--- src/rtl/ram_port_arbiter_if.sv ---
// Requester-side bus of ram_port_arbiter: two request/grant/read-return
// channels (A and B). The requesters drive through the master modport, the
// arbiter sits on the slave modport.
interface ram_port_arbiter_if #(
    parameter int AW = 4,
    parameter int DW = 8
);
    logic          a_req;
    logic          a_we;
    logic [AW-1:0] a_addr;
    logic [DW-1:0] a_wdata;
    logic          a_gnt;
    logic          a_rvalid;
    logic [DW-1:0] a_rdata;

    logic          b_req;
    logic          b_we;
    logic [AW-1:0] b_addr;
    logic [DW-1:0] b_wdata;
    logic          b_gnt;
    logic          b_rvalid;
    logic [DW-1:0] b_rdata;

    modport master (
        output a_req, a_we, a_addr, a_wdata,
        output b_req, b_we, b_addr, b_wdata,
        input  a_gnt, a_rvalid, a_rdata,
        input  b_gnt, b_rvalid, b_rdata
    );

    modport slave (
        input  a_req, a_we, a_addr, a_wdata,
        input  b_req, b_we, b_addr, b_wdata,
        output a_gnt, a_rvalid, a_rdata,
        output b_gnt, b_rvalid, b_rdata
    );
endinterface

--- src/rtl/ram_port_arbiter.sv ---
// ram_port_arbiter: zero-fills a 2**AW x DW single-port synchronous RAM after
// reset or on clr, then shares its port between requesters A and B.
// Grants are combinational; the RAM command is registered; read data returns
// to its owner two cycles after the grant via a two-stage tag pipeline.
// Optional macro RAM_ARB_FIXED_PRI_EN: fixed priority (A wins ties) instead
// of round-robin; the round-robin pointer is then not built.
module ram_port_arbiter #(
    parameter int AW = 4,
    parameter int DW = 8
) (
    input  logic                 clk,
    input  logic                 rst_n,
    input  logic                 clr,
    output logic                 init_done,
    ram_port_arbiter_if.slave    bus,
    output logic                 ram_we,
    output logic [AW-1:0]        ram_addr,
    output logic [DW-1:0]        ram_din,
    input  logic [DW-1:0]        ram_dout
);
    localparam int DEPTH = 2 ** AW;

    typedef enum logic {INIT, RUN} state_t;

    state_t        state_reg;
    logic [AW-1:0] cnt_reg;
    logic          init_done_reg;
    logic          ram_we_reg;
    logic [AW-1:0] ram_addr_reg;
    logic [DW-1:0] ram_din_reg;

    // Tag of the command currently on the RAM port, then of the data on ram_dout.
    logic          tag_read_reg;
    logic          tag_id_reg;      // 0 = A, 1 = B
    logic          ret_read_reg;
    logic          ret_id_reg;

    logic          grant_ok;
    logic          a_win;
    logic          gnt_a;
    logic          gnt_b;
    logic          any_gnt;
    logic          sel_we;
    logic [AW-1:0] sel_addr;
    logic [DW-1:0] sel_wdata;

    assign grant_ok = (state_reg == RUN) && !clr;

`ifdef RAM_ARB_FIXED_PRI_EN
    assign a_win = bus.a_req;
`else
    // Set when B should win the next tie, i.e. A was granted last.
    logic favor_b_reg;

    assign a_win = bus.a_req && (!bus.b_req || !favor_b_reg);

    // Round-robin pointer: moves only when something is granted.
    always_ff @(posedge clk or negedge rst_n) begin
        if (!rst_n)
            favor_b_reg <= 1'b0;
        else if (any_gnt)
            favor_b_reg <= gnt_a;
    end
`endif

    assign gnt_a     = grant_ok && a_win;
    assign gnt_b     = grant_ok && bus.b_req && !a_win;
    assign any_gnt   = gnt_a || gnt_b;
    assign sel_we    = gnt_b ? bus.b_we    : bus.a_we;
    assign sel_addr  = gnt_b ? bus.b_addr  : bus.a_addr;
    assign sel_wdata = gnt_b ? bus.b_wdata : bus.a_wdata;

    // Control FSM: zero-fill sequencing, init_done and the RAM command register.
    always_ff @(posedge clk or negedge rst_n) begin
        if (!rst_n) begin
            state_reg     <= INIT;
            cnt_reg       <= '0;
            init_done_reg <= 1'b0;
            ram_we_reg    <= 1'b0;
            ram_addr_reg  <= '0;
            ram_din_reg   <= '0;
        end else if (clr) begin
            // Restart the fill; the clr cycle itself issues no write.
            state_reg     <= INIT;
            cnt_reg       <= '0;
            init_done_reg <= 1'b0;
            ram_we_reg    <= 1'b0;
        end else begin
            case (state_reg)
                INIT: begin
                    ram_we_reg   <= 1'b1;
                    ram_addr_reg <= cnt_reg;
                    ram_din_reg  <= '0;
                    cnt_reg      <= cnt_reg + AW'(1);
                    if (cnt_reg == AW'(DEPTH - 1)) begin
                        state_reg     <= RUN;
                        init_done_reg <= 1'b1;
                    end
                end
                RUN: begin
                    if (any_gnt) begin
                        ram_we_reg   <= sel_we;
                        ram_addr_reg <= sel_addr;
                        ram_din_reg  <= sel_wdata;
                    end else begin
                        // Idle: addr/din hold, the resulting RAM read is ignored.
                        ram_we_reg <= 1'b0;
                    end
                end
                default: state_reg <= INIT;
            endcase
        end
    end

    // Read-return tags: not touched by clr so in-flight reads always complete.
    always_ff @(posedge clk or negedge rst_n) begin
        if (!rst_n) begin
            tag_read_reg <= 1'b0;
            tag_id_reg   <= 1'b0;
            ret_read_reg <= 1'b0;
            ret_id_reg   <= 1'b0;
        end else begin
            tag_read_reg <= any_gnt && !sel_we;
            tag_id_reg   <= gnt_b;
            ret_read_reg <= tag_read_reg;
            ret_id_reg   <= tag_id_reg;
        end
    end

    assign init_done    = init_done_reg;
    assign ram_we       = ram_we_reg;
    assign ram_addr     = ram_addr_reg;
    assign ram_din      = ram_din_reg;

    assign bus.a_gnt    = gnt_a;
    assign bus.b_gnt    = gnt_b;
    assign bus.a_rvalid = ret_read_reg && !ret_id_reg;
    assign bus.b_rvalid = ret_read_reg &&  ret_id_reg;
    assign bus.a_rdata  = ram_dout;
    assign bus.b_rdata  = ram_dout;
endmodule

--- src/flat_wrapper.sv ---
// flat-port wrapper written by rule: the top's interface ports become plain ports
module ram_port_arbiter_flat 
#(
    parameter int AW = 4,
    parameter int DW = 8
)
  (clk, rst_n, clr, init_done, ram_we, ram_addr, ram_din, ram_dout, bus_a_req, bus_a_we, bus_a_addr, bus_a_wdata, bus_b_req, bus_b_we, bus_b_addr, bus_b_wdata, bus_a_gnt, bus_a_rvalid, bus_a_rdata, bus_b_gnt, bus_b_rvalid, bus_b_rdata);
  ram_port_arbiter_if #(.AW(AW), .DW(DW)) bus_i ();
  input  logic clk;
  input  logic rst_n;
  input  logic clr;
  output logic init_done;
  output logic ram_we;
  output logic [AW-1:0] ram_addr;
  output logic [DW-1:0] ram_din;
  input  logic [DW-1:0] ram_dout;
  input wire logic [$bits(bus_i.a_req)-1:0] bus_a_req;
  input wire logic [$bits(bus_i.a_we)-1:0] bus_a_we;
  input wire logic [$bits(bus_i.a_addr)-1:0] bus_a_addr;
  input wire logic [$bits(bus_i.a_wdata)-1:0] bus_a_wdata;
  input wire logic [$bits(bus_i.b_req)-1:0] bus_b_req;
  input wire logic [$bits(bus_i.b_we)-1:0] bus_b_we;
  input wire logic [$bits(bus_i.b_addr)-1:0] bus_b_addr;
  input wire logic [$bits(bus_i.b_wdata)-1:0] bus_b_wdata;
  output wire logic [$bits(bus_i.a_gnt)-1:0] bus_a_gnt;
  output wire logic [$bits(bus_i.a_rvalid)-1:0] bus_a_rvalid;
  output wire logic [$bits(bus_i.a_rdata)-1:0] bus_a_rdata;
  output wire logic [$bits(bus_i.b_gnt)-1:0] bus_b_gnt;
  output wire logic [$bits(bus_i.b_rvalid)-1:0] bus_b_rvalid;
  output wire logic [$bits(bus_i.b_rdata)-1:0] bus_b_rdata;
  assign bus_i.a_req = bus_a_req;
  assign bus_i.a_we = bus_a_we;
  assign bus_i.a_addr = bus_a_addr;
  assign bus_i.a_wdata = bus_a_wdata;
  assign bus_i.b_req = bus_b_req;
  assign bus_i.b_we = bus_b_we;
  assign bus_i.b_addr = bus_b_addr;
  assign bus_i.b_wdata = bus_b_wdata;
  assign bus_a_gnt = bus_i.a_gnt;
  assign bus_a_rvalid = bus_i.a_rvalid;
  assign bus_a_rdata = bus_i.a_rdata;
  assign bus_b_gnt = bus_i.b_gnt;
  assign bus_b_rvalid = bus_i.b_rvalid;
  assign bus_b_rdata = bus_i.b_rdata;
  ram_port_arbiter #(.AW(AW), .DW(DW)) u_core (.clk(clk), .rst_n(rst_n), .clr(clr), .init_done(init_done), .bus(bus_i), .ram_we(ram_we), .ram_addr(ram_addr), .ram_din(ram_din), .ram_dout(ram_dout));
endmodule
--- config.mk ---
export PLATFORM = ihp-sg13g2
export DESIGN_NAME = ram_port_arbiter_flat
export DESIGN_NICKNAME = d
export VERILOG_FILES = /design/src/rtl/ram_port_arbiter_if.sv /design/src/rtl/ram_port_arbiter.sv /design/src/flat_wrapper.sv
export SDC_FILE = /design/constraint.sdc
export NUM_CORES = 1
export LEC_CHECK = 0
export ABC_AREA = 0
export BUFFER_PORTS_ARGS = -buffer_cell sg13g2_buf_4
export CORE_ASPECT_RATIO = 0.7
export CORE_UTILIZATION = 42
export DETAILED_ROUTE_END_ITERATION = 6
export HOLD_SLACK_MARGIN = 0.02
export PLACE_DENSITY = 0.77
export SYNTH_ARGS = -nofsm -noshare
export SYNTH_HDL_FRONTEND = slang
export SYNTH_SLANG_ARGS = --single-unit
--- constraint.sdc ---
create_clock -name clk -period 0.83 [get_ports clk]
set_input_delay 0.1245 -clock clk [delete_from_list [all_inputs] [get_ports clk]]
set_output_delay 0.1245 -clock clk [all_outputs]
set_load 0.02 [all_outputs]
==> flow_summary_export.csv, run 1 <==
group,metric,value,unit
floorplan,rows,16,
timing,worstMarginPinSlew,0.1757,ns
setup_path,max_stage_delay,0.20,ns
synth,syn_avg_cell_area,16.79,sq um
pwr,cellLeakagePower,0.1564,uW
synth,netlist_area,0.002333,sq mm
detailed_routing,first_pass_iters,4,
cells_and_area,instances_no_fill,209,
setup_path,cp.arrival,1.06,ns
timing,period_share,119.4,%
clock_tree,cts_buffer_depth,2,
clock_tree,clk_latency,0.19,ns
cells_and_area,fin_util,62.84,%
timing,fin_ws,-0.1610,ns
global_routing,grt_pass1_vias,1215,
timing,drv_fanout,0,
timing,worst_clock_skew,0.009492,ns
cells_and_area,nets,247,
setup_path,critPathKind,"register to register",
pwr,powerDensity,712.8,mW/mm^2
global_routing,grt_pass1_wl,8244,um
placement,numPortBuffers,48,
setup_path,crit_required,0.90,ns
setup_path,crit_chain,"nor2b_2 -> nand3_1 -> buf_8 -> inv_8 -> buf_1 -> buf_8 -> nor3_2 -> nor3_2",
detailed_routing,viasPerCell,5.828,
clock_tree,hold_buffers,0,
timing,timing.fmax,1009,MHz
placement,place_ws,-0.07450,ns
global_routing,grt.overflow.total,0,
placement,place_congestion,0.4571,
clock_tree,cts_tree,"built",
pwr,vdd_drop_max,0.003555,V
synth,synthTopCellsByArea,"dfrbpq_1, nand2_1, buf_1",
floorplan,die-area,0.01208,sq mm
cells_and_area,drive_gt1_share,37.80,%
setup_path,end_kind,"register",
setup_path,startpoint_type,"register",
floorplan,tap_cells,0,
run,drv_cap,0,
detailed_routing,ant_nets,0,
setup_path,crit_fanout,4,
timing,slew_viol_final,0,
floorplan,start_util,43.45,%
timing,hold_viol,0,
pwr,swShare,16.11,%
detailed_routing,wl,5598,um
timing,period_minus_slack,0.9910,ns
timing,slew_headroom,92.99,%
cells_and_area,largest_register_ffs,8,
detailed_routing,vias,1218,
floorplan,coreArea,0.005371,sq mm
floorplan,dieHeight,97.36,um
synth,yosysTopAreaCell,"dfrbpq_1",
clock_tree,cts_buffers,5,
synth,synth_nets,178,
clock_tree,cts_root_buf,"buf_4",
setup_path,slowest_stage,"dfrbpq_2",
detailed_routing,wire_per_inst,26.78,um
clock_tree,clk_pin_slew,0.05,ns
global_routing,grt_max_degree,9,
synth,ys_seq_area_share,50.39,%
pwr,clock_power_share,22.0,%
detailed_routing,drtIter0Drc,161,
synth,ys_ff_latch,24,
synth,syn_inst,139,
clock_tree,numClockSinks,24,
placement,dp.final_hpwl,4203,um
pwr,p_int,2018,uW
pwr,p_switching,387.5,uW
synth,netlist-cell-type-count,29,
cells_and_area,diodes,0,
detailed_routing,drcViolationCount,0,
placement,dp.cells,190,
outcome,violations,"negative setup slack",
timing,rsz0062_at_grt,"yes",
synth,yosysWarnings,1,
global_routing,grt_antenna_before_repair,0,
cells_and_area,syn_to_final_growth,44.63,%
timing,finalSetupViolations,17,
global_routing,grtUsageTotal,6.139,%
synth,synth_top_area_share,50.39,%
hold_path,hp-class,"input pin to register",
pwr,power.share.combinational,11.0,%
outcome,status,"complete, but fails checks",
floorplan,io_pins,73,
pwr,pwr-share-seq,67.0,%
floorplan,die_w,124.1,um
clock_tree,h-tree-depth,2,
## cell families (layout without fill, tap and decap cells)
group	after synthesis	after routing	synth area share, %
AOI/OAI and AO/OA	13	13	5.986
DFF	24	24	50.39
muxes	6	6	4.666
buffers and inverters	26	96	11.43
and+or+nand+nor	67	67	25.66
xor gates and xnor gates	3	3	1.866
## cells in the final DEF (no fill, tap or decap), types with 2 or more instances in the layout
cell type / Yosys / layout
buf_4: 2 / 51
xor2_1: 2 / 2
dfrbpq_1: 24 / 23
nor2b_1: 6 / 6
nor3_1: 2 / 2
nor2_1: 9 / 8
a21o_1: 4 / 4
nand3_1: 10 / 10
inv_1: 3 / 3
and2_1: 4 / 4
nand2_1: 19 / 17
nor2_2: 1 / 2
nor3_2: 2 / 2
nand2_2: 0 / 2
o21ai_1: 4 / 4
buf_1: 16 / 25
mux2_1: 6 / 6
nor2b_2: 2 / 2
buf_16: 1 / 2
buf_8: 1 / 8
nand4_1: 8 / 8
buf_2: 2 / 6
a21oi_1: 3 / 3
## metal layers
metal / routed length (um) / share of wire, % / track usage [%]
Metal5: 0 / 0 / 0
Metal4: 246 / 4.4 / 0.2014
Metal3: 1994 / 36 / 8.078
Metal2: 3358 / 60 / 17.76
## cell type report
type | count | area, sq um
clock buffer | 8 | 94.35
timing repair buffer | 84 | 1161
multi-input combinational | 89 | 907.2
fill | 267 | 1996
sequential | 24 | 1178
inverter | 4 | 34.47
## power groups by stage
stage	logic (uW)	registers (uW)	clock network [uW]
2_1_floorplan	125	1640	0
3_3_place_gp	236	1630	0
3_5_place_dp	242	1630	0
4_1_cts	251	1610	541
5_1_grt	284	1610	588
6_report	265	1610	530
## metrics by stage
| stage | TNS [ns] | area, sq um | hold WS [ns] | total power, uW |
|---|---|---|---|---|
| 6_report | -2.023 | 3375 | 0.1208 | 2406 |
| 5_1_grt | -3.376 | 3375 | 0.1103 | 2484 |
| 4_1_cts | -1.358 | 3260 | 0.1115 | 2403 |
| 3_5_place_dp | -0.5667 | 3025 | 0.1877 | 1876 |
| 3_3_place_gp | -0.3809 | 3025 | 0.1864 | 1868 |
| 2_1_floorplan | -0.1344 | 2353 | 0.1836 | 1765 |
## critical path, delay by kind of cell (launching register included)
family | cells | cell delay [ns]
flip-flops | 1 | 0.20
AND/OR/NAND/NOR | 4 | 0.36
buffers and inverters | 4 | 0.30
## cells in the mapped netlist
master and count:
dfrbpq_1 24, nand2_1 19, buf_1 16, nand3_1 10, nor2_1 9, nand4_1 8
mux2_1 6, nor2b_1 6, a21o_1 4, and2_1 4, o21ai_1 4, a21oi_1 3
inv_1 3, buf_2 2, buf_4 2, nand2b_1 2, nor2b_2 2, nor3_1 2
nor3_2 2, xor2_1 2, a21oi_2 1, a22oi_1 1, and3_1 1, buf_16 1
buf_8 1, inv_8 1, nor2_2 1, or2_1 1, xnor2_1 1
## worst paths after layout
kind	start	end	slack, ns	cells after the start
setup / recovery	u_core.state_reg$_DFF_PN0_	u_core.ram_we$_DFF_PN0_	-0.16	8
hold reg to reg	u_core.tag_id_reg$_DFF_PN0_	u_core.ret_id_reg$_DFF_PN0_	0.20	0
hold / removal	bus_b_wdata[1]	u_core.ram_din[1]$_DFFE_PN0P_	0.12	3
setup reg to reg	u_core.state_reg$_DFF_PN0_	u_core.ram_we$_DFF_PN0_	-0.16	8
max in group asynchronous	rst_n	u_core.cnt_reg[0]$_DFFE_PN0P_	0.46	2
min in group asynchronous	rst_n	u_core.ram_din[7]$_DFFE_PN0P_	0.13	1
## what timing repair did
item / in CTS / in global routing
resized for setup: 10 / 12
setup buffers: 11 / 4
pin swaps: 9 / 10
endpoints found under the setup margin: 16 / 22
Note: power is estimated with default switching activity, not from simulation.
==> run 2: changes to the inputs <==
--- a/config.mk
+++ b/config.mk
@@ -11,6 +11,7 @@
 export CORE_UTILIZATION = 42
 export DETAILED_ROUTE_END_ITERATION = 6
 export HOLD_SLACK_MARGIN = 0.02
+export MAX_ROUTING_LAYER = Metal4
 export PLACE_DENSITY = 0.77
 export SYNTH_ARGS = -nofsm -noshare
 export SYNTH_HDL_FRONTEND = slang
==> run 2 against run 1 <==
  * Count of clock-buffer cells in the layout stayed put
  * Cell area hardly changed
  * Flip-flop and latch count stayed put
  * Via count is 0.16% higher
  * Sequential share of layout area hardly changed
  * The flow still finishes with violations (negative setup slack)
  * Highest routed layer unchanged
  * Global-route usage is 2.4 points higher
  * Fmax hardly changed
  * Non-clock buffer count stayed put
  * Hold slack worse by 0.0033 ns
  * First-iteration DRC count is 20% lower
  * Combinational power hardly changed
==> flow_summary_export.csv, run 2 (synthesis gave the netlist of run 1 again) <==
group,metric,value,unit
pwr,p_int,2018,uW
pwr,clock_power_share,22.3,%
detailed_routing,first_pass_iters,4,
detailed_routing,drcViolationCount,0,
setup_path,timing.rr.end,"u_core.ram_addr[2]$_DFFE_PN0P_",
cells_and_area,drive_gt1_share,38.28,%
global_routing,grtUsageTotal,8.588,%
cells_and_area,instances_no_fill,209,
timing,worst_clock_skew,0.009952,ns
timing,hold_ws,0.1175,ns
outcome,status,"complete, but fails checks",
timing,finalSetupTns,-2.006,ns
pwr,vdd_drop_max,0.003402,V
detailed_routing,wl,5626,um
setup_path,end_kind,"output port",
floorplan,die_w,124.1,um
floorplan,io_pins,73,
hold_path,hp-class,"input pin to register",
pwr,swShare,16.37,%
global_routing,grt_pass1_wl,8229,um
floorplan,rows,16,
global_routing,grt_pass1_vias,1239,
cells_and_area,largest_register_ffs,8,
pwr,pwr-share-seq,66.8,%
pwr,finalPower,2413,uW
detailed_routing,wl_metal2,3483,um
detailed_routing,viasPerCell,5.837,
timing,slew_headroom,93.20,%
placement,place_ws,-0.07450,ns
timing,timing.fmax,1009,MHz
timing,worstMarginPinSlew,0.1706,ns
pwr,powerDensity,714.6,mW/mm^2
timing,rsz0062_at_grt,"yes",
cells_and_area,diodes,0,
floorplan,coreArea,0.005371,sq mm
clock_tree,cts_buffers,5,
floorplan,tap_cells,0,
setup_path,rr_worst_depth,6,
detailed_routing,ant_nets,0,
setup_path,r2r_slack,-0.15,ns
timing,period_share,119.4,%
cells_and_area,layout_commonest_cell,"buf_4",
floorplan,die-area,0.01208,sq mm
timing,fin_ws,-0.1609,ns
global_routing,grt_antenna_before_repair,0,
clock_tree,clk_latency,0.20,ns
timing,slew_viol_final,0,
clock_tree,numClockSinks,24,
floorplan,start_util,43.45,%
setup_path,startpoint_type,"register",
clock_tree,h-tree-depth,2,
timing,drv_fanout,0,
clock_tree,cts_buffer_depth,2,
timing,hold_viol,0,
timing,finalSetupViolations,16,
global_routing,grt_max_degree,9,
cells_and_area,most-common-layout-cells,"buf_4, buf_1, dfrbpq_1, nand2_1, nand3_1",
run,drv_cap,0,
cells_and_area,nets,247,
cells_and_area,syn_to_final_growth,44.71,%
clock_tree,clk_pin_slew,0.06,ns
outcome,violations,"negative setup slack",
pwr,power.share.combinational,11.0,%
clock_tree,cts_tree,"built",
placement,numPortBuffers,48,
placement,place_congestion,0.5666,
pwr,cellLeakagePower,0.1565,uW
placement,dp.final_hpwl,4203,um
detailed_routing,wl_metal3,2051,um
setup_path,crit_path_end,"bus_b_gnt",
setup_path,crit_required,0.71,ns
detailed_routing,wl_metal4,91,um
pwr,p_switching,395.0,uW
clock_tree,cts_root_buf,"buf_4",
detailed_routing,drtIter0Drc,129,
placement,dp.cells,190,
detailed_routing,wire_per_inst,26.92,um
setup_path,cp.arrival,0.87,ns
setup_path,critPathKind,"register to output port",
setup_path,crit_fanout,4,
setup_path,timing.rr.start,"u_core.state_reg$_DFF_PN0_",
global_routing,grt.overflow.total,0,
detailed_routing,vias,1220,
setup_path,crit_path_start,"u_core.state_reg$_DFF_PN0_",
hold_path,worstHoldStart,"bus_b_wdata[0]",
detailed_routing,maxUsedRoutingLayer,"Metal4",
floorplan,dieHeight,97.36,um
timing,period_minus_slack,0.9909,ns
## run 2: cell count changes in the layout (fill, tap and decap cells not counted)
cell / change
buf_1: -1
buf_2: +1
## run 2: final cells by class
| type | instances | area [sq um] |
|---|---|---|
| clock buffers | 8 | 94.35 |
| fillers | 267 | 1994 |
| inverters | 4 | 34.47 |
| multi-input cells | 89 | 907.2 |
| flip-flops and latches | 24 | 1178 |
| repair buffers | 84 | 1163 |
## run 2: power by group through the flow
stage | sequential (uW) | clock [uW] | combinational [uW]
after global placement | 1630 | 0 | 236
final | 1610 | 537 | 265
after floorplan | 1640 | 0 | 125
after CTS | 1610 | 541 | 251
after global routing | 1610 | 586 | 284
after detailed placement | 1630 | 0 | 242
## run 2: repair_timing
action                                  4_1_cts  5_1_grt
pin swaps                                     9       10
hold buffers                                  0        0
setup buffers                                11        4
gates resized for setup                      10       12
endpoints found under the setup margin       16       22
## run 2: worst min path at each step
stage | to | cells after the start | slack (ns)
after floorplan | u_core.ret_id_reg$_DFF_PN0_ | 0 | 0.18
after global placement | u_core.ret_id_reg$_DFF_PN0_ | 0 | 0.19
after detailed placement | u_core.ret_id_reg$_DFF_PN0_ | 0 | 0.19
after CTS | u_core.ram_din[5]$_DFFE_PN0P_ | 3 | 0.11
after global routing | u_core.ram_din[5]$_DFFE_PN0P_ | 3 | 0.11
final | u_core.ram_din[0]$_DFFE_PN0P_ | 3 | 0.12
## run 2: metal layers
layer | up-vias | track usage [%]
Metal1 | 612 | -
Metal2 | 569 | 17.68
Metal3 | 39 | 8.078
Metal4 | 0 | 0.2014
Metal5 | - | -
## run 2: per-stage QoR
stage | utilization, % | cell area (sq um)
5_1_grt | 62.87 | 3377
6_report | 62.87 | 3377
4_1_cts | 60.71 | 3260
3_3_place_gp | 56.32 | 3025
2_1_floorplan | - | 2353
3_5_place_dp | 56.32 | 3025
## run 2: worst max-delay path, stage by stage (launching register included)
cell,delay [ns]
dfrbpq_2,0.20
nor2b_2,0.11
nand3_1,0.14
buf_8,0.12
inv_8,0.03
buf_16,0.06
==> run 3: changes to the inputs <==
--- a/config.mk
+++ b/config.mk
@@ -9,10 +9,13 @@
 export BUFFER_PORTS_ARGS = -buffer_cell sg13g2_buf_4
 export CORE_ASPECT_RATIO = 0.7
 export CORE_UTILIZATION = 42
+export CTS_CLUSTER_SIZE = 8
 export DETAILED_ROUTE_END_ITERATION = 6
 export HOLD_SLACK_MARGIN = 0.02
 export MAX_ROUTING_LAYER = Metal4
 export PLACE_DENSITY = 0.77
+export SKIP_LAST_GASP = 1
 export SYNTH_ARGS = -nofsm -noshare
 export SYNTH_HDL_FRONTEND = slang
 export SYNTH_SLANG_ARGS = --single-unit
+export TNS_END_PERCENT = 10
==> run 3 against run 2 <==
  * Largest power group unchanged
  * Register-to-register slack about the same
  * The flow still finishes with violations (negative setup slack)
  * Critical path depth increased by 1
  * Critical endpoint unchanged
  * Wire length decreased by 13%
==> flow_summary_export.csv, run 3 (synthesis gave the netlist of run 1 again) <==
group,metric,value,unit
setup_path,max_stage_delay,0.19,ns
timing,period_share,118.2,%
setup_path,cp.arrival,0.86,ns
timing,drv_fanout,0,
floorplan,tap_cells,0,
timing,hold_viol,0,
cells_and_area,instances_no_fill,201,
floorplan,start_util,43.45,%
setup_path,crit_chain,"nor2b_2 -> nand3_1 -> buf_8 -> inv_8 -> buf_16 -> buf_16",
clock_tree,numClockSinks,24,
pwr,finalPower,2359,uW
timing,worst_clock_skew,0.005811,ns
timing,finalSetupViolations,18,
setup_path,end_kind,"output port",
detailed_routing,wire_per_inst,24.26,um
floorplan,dieHeight,97.36,um
clock_tree,cts_buffers,5,
clock_tree,cts_root_buf,"buf_4",
clock_tree,hold_buffers,0,
floorplan,die-area,0.01208,sq mm
placement,place_ws,-0.04236,ns
placement,numPortBuffers,48,
placement,dp.cells,187,
hold_path,hp-class,"input pin to register",
floorplan,io_pins,73,
global_routing,grt_util_metal4,0.1611,%
setup_path,startpoint_type,"register",
cells_and_area,drive_gt1_share,37.31,%
global_routing,grt_max_degree,9,
floorplan,coreArea,0.005371,sq mm
setup_path,crit_fanout,2,
clock_tree,clk_latency,0.19,ns
timing,timing.fmax,1019,MHz
timing,worstMarginPinSlew,0.1712,ns
setup_path,critPathKind,"register to output port",
detailed_routing,ant_nets,0,
cells_and_area,syn_to_final_growth,39.04,%
floorplan,rows,16,
outcome,status,"complete, but fails checks",
setup_path,crit_buf_inv,4,
timing,rsz0062_at_grt,"yes",
pwr,cellLeakagePower,0.1620,uW
pwr,vdd_drop_max,0.005824,V
detailed_routing,drtIter0Drc,75,
setup_path,worst_path_dominant_cell_family,"buffers and inverters",
global_routing,metal2_usage,15.63,%
run,drv_cap,0,
cells_and_area,nets,239,
placement,place_congestion,0.6292,
pwr,powerDensity,727.3,mW/mm^2
setup_path,critPathMostFrequentCell,"buf_16",
setup_path,crit_required,0.71,ns
timing,period_minus_slack,0.9811,ns
clock_tree,cts_tree,"built",
detailed_routing,vias,1099,
clock_tree,clk_pin_slew,0.05,ns
clock_tree,h-tree-depth,2,
detailed_routing,drcViolationCount,0,
floorplan,die_w,124.1,um
global_routing,grt.overflow.total,0,
clock_tree,cts_buffer_depth,2,
global_routing,grt_pass1_vias,1211,
global_routing,grt-busiest-layer,"Metal2",
cells_and_area,diodes,0,
timing,slew_headroom,93.17,%
global_routing,grtUsageTotal,8.207,%
detailed_routing,wl,4876,um
cells_and_area,largest_register_ffs,8,
cells_and_area,fin_util,60.41,%
timing,fin_ws,-0.1511,ns
timing,slew_viol_final,0,
detailed_routing,first_pass_iters,4,
cells_and_area,layout_commonest_cell,"buf_4",
detailed_routing,viasPerCell,5.468,
global_routing,grt_antenna_before_repair,0,
global_routing,metal3_usage,8.661,%
cells_and_area,most-common-layout-cells,"buf_4, dfrbpq_1, buf_1, nand2_1, nand3_1",
global_routing,grt_pass1_wl,7891,um
outcome,violations,"negative setup slack",
setup_path,slowest_stage,"dfrbpq_2",
placement,dp.final_hpwl,4014,um
==> run 3: path summary, 6_finish.rpt <==
check                                                 start  slack (ns)                             to  cells after the start
worst max-delay path             u_core.state_reg$_DFF_PN0_       -0.15                      bus_b_gnt                      6
worst min-delay path                         bus_b_wdata[0]        0.12  u_core.ram_din[0]$_DFFE_PN0P_                      3
worst max register to register   u_core.state_reg$_DFF_PN0_       -0.14  u_core.ram_din[1]$_DFFE_PN0P_                      6
worst min register to register  u_core.tag_id_reg$_DFF_PN0_        0.20    u_core.ret_id_reg$_DFF_PN0_                      0
max in group asynchronous                             rst_n        0.49  u_core.ram_din[3]$_DFFE_PN0P_                      2
min in group asynchronous                             rst_n        0.14  u_core.ram_din[2]$_DFFE_PN0P_                      1
==> run 3: area by class of cell <==
cell class | count | area, sq um
multi-input cells | 89 | 899.9
inverters | 4 | 34.47
clock buffers | 8 | 94.35
repair buffers | 76 | 1038
fillers | 270 | 2126
flip-flops and latches | 24 | 1178
==> run 3: layer usage <==
layer / wire length, um / up-vias
Metal1: - / 590
Metal2: 2786 / 476
Metal5: 0 / -
Metal3: 1977 / 33
Metal4: 112 / 0
==> run 3: stage by stage <==
| stage | instance area [sq um] | TNS (ns) | hold WS [ns] |
|---|---|---|---|
| final | 3244 | -1.846 | 0.1211 |
| after global routing | 3244 | -3.505 | 0.1209 |
| after global placement | 3035 | -0.07718 | 0.1852 |
| after floorplan | 2353 | -0.1344 | 0.1836 |
| after CTS | 3213 | -2.032 | 0.1158 |
| after detailed placement | 3035 | -0.3381 | 0.1876 |
==> run 3: worst register-to-register path, stage by stage, from the launching register on <==
cell and delay (ns):
dfrbpq_2 0.19, buf_1 0.08, buf_2 0.12, a21o_1 0.18, buf_2 0.16, nand2_1 0.08
nand3_1 0.04
==> run 3: where the power goes <==
part           internal [uW]  switching, uW
logic                    146           93.8
clock network            263            244
registers               1600           16.0
total                   2010            354
==> run 3: repair_timing <==
item	4_1_cts	5_1_grt
gates resized for setup	4	4
setup buffers	4	2
endpoints found under the setup margin	14	22
pin swaps	1	1
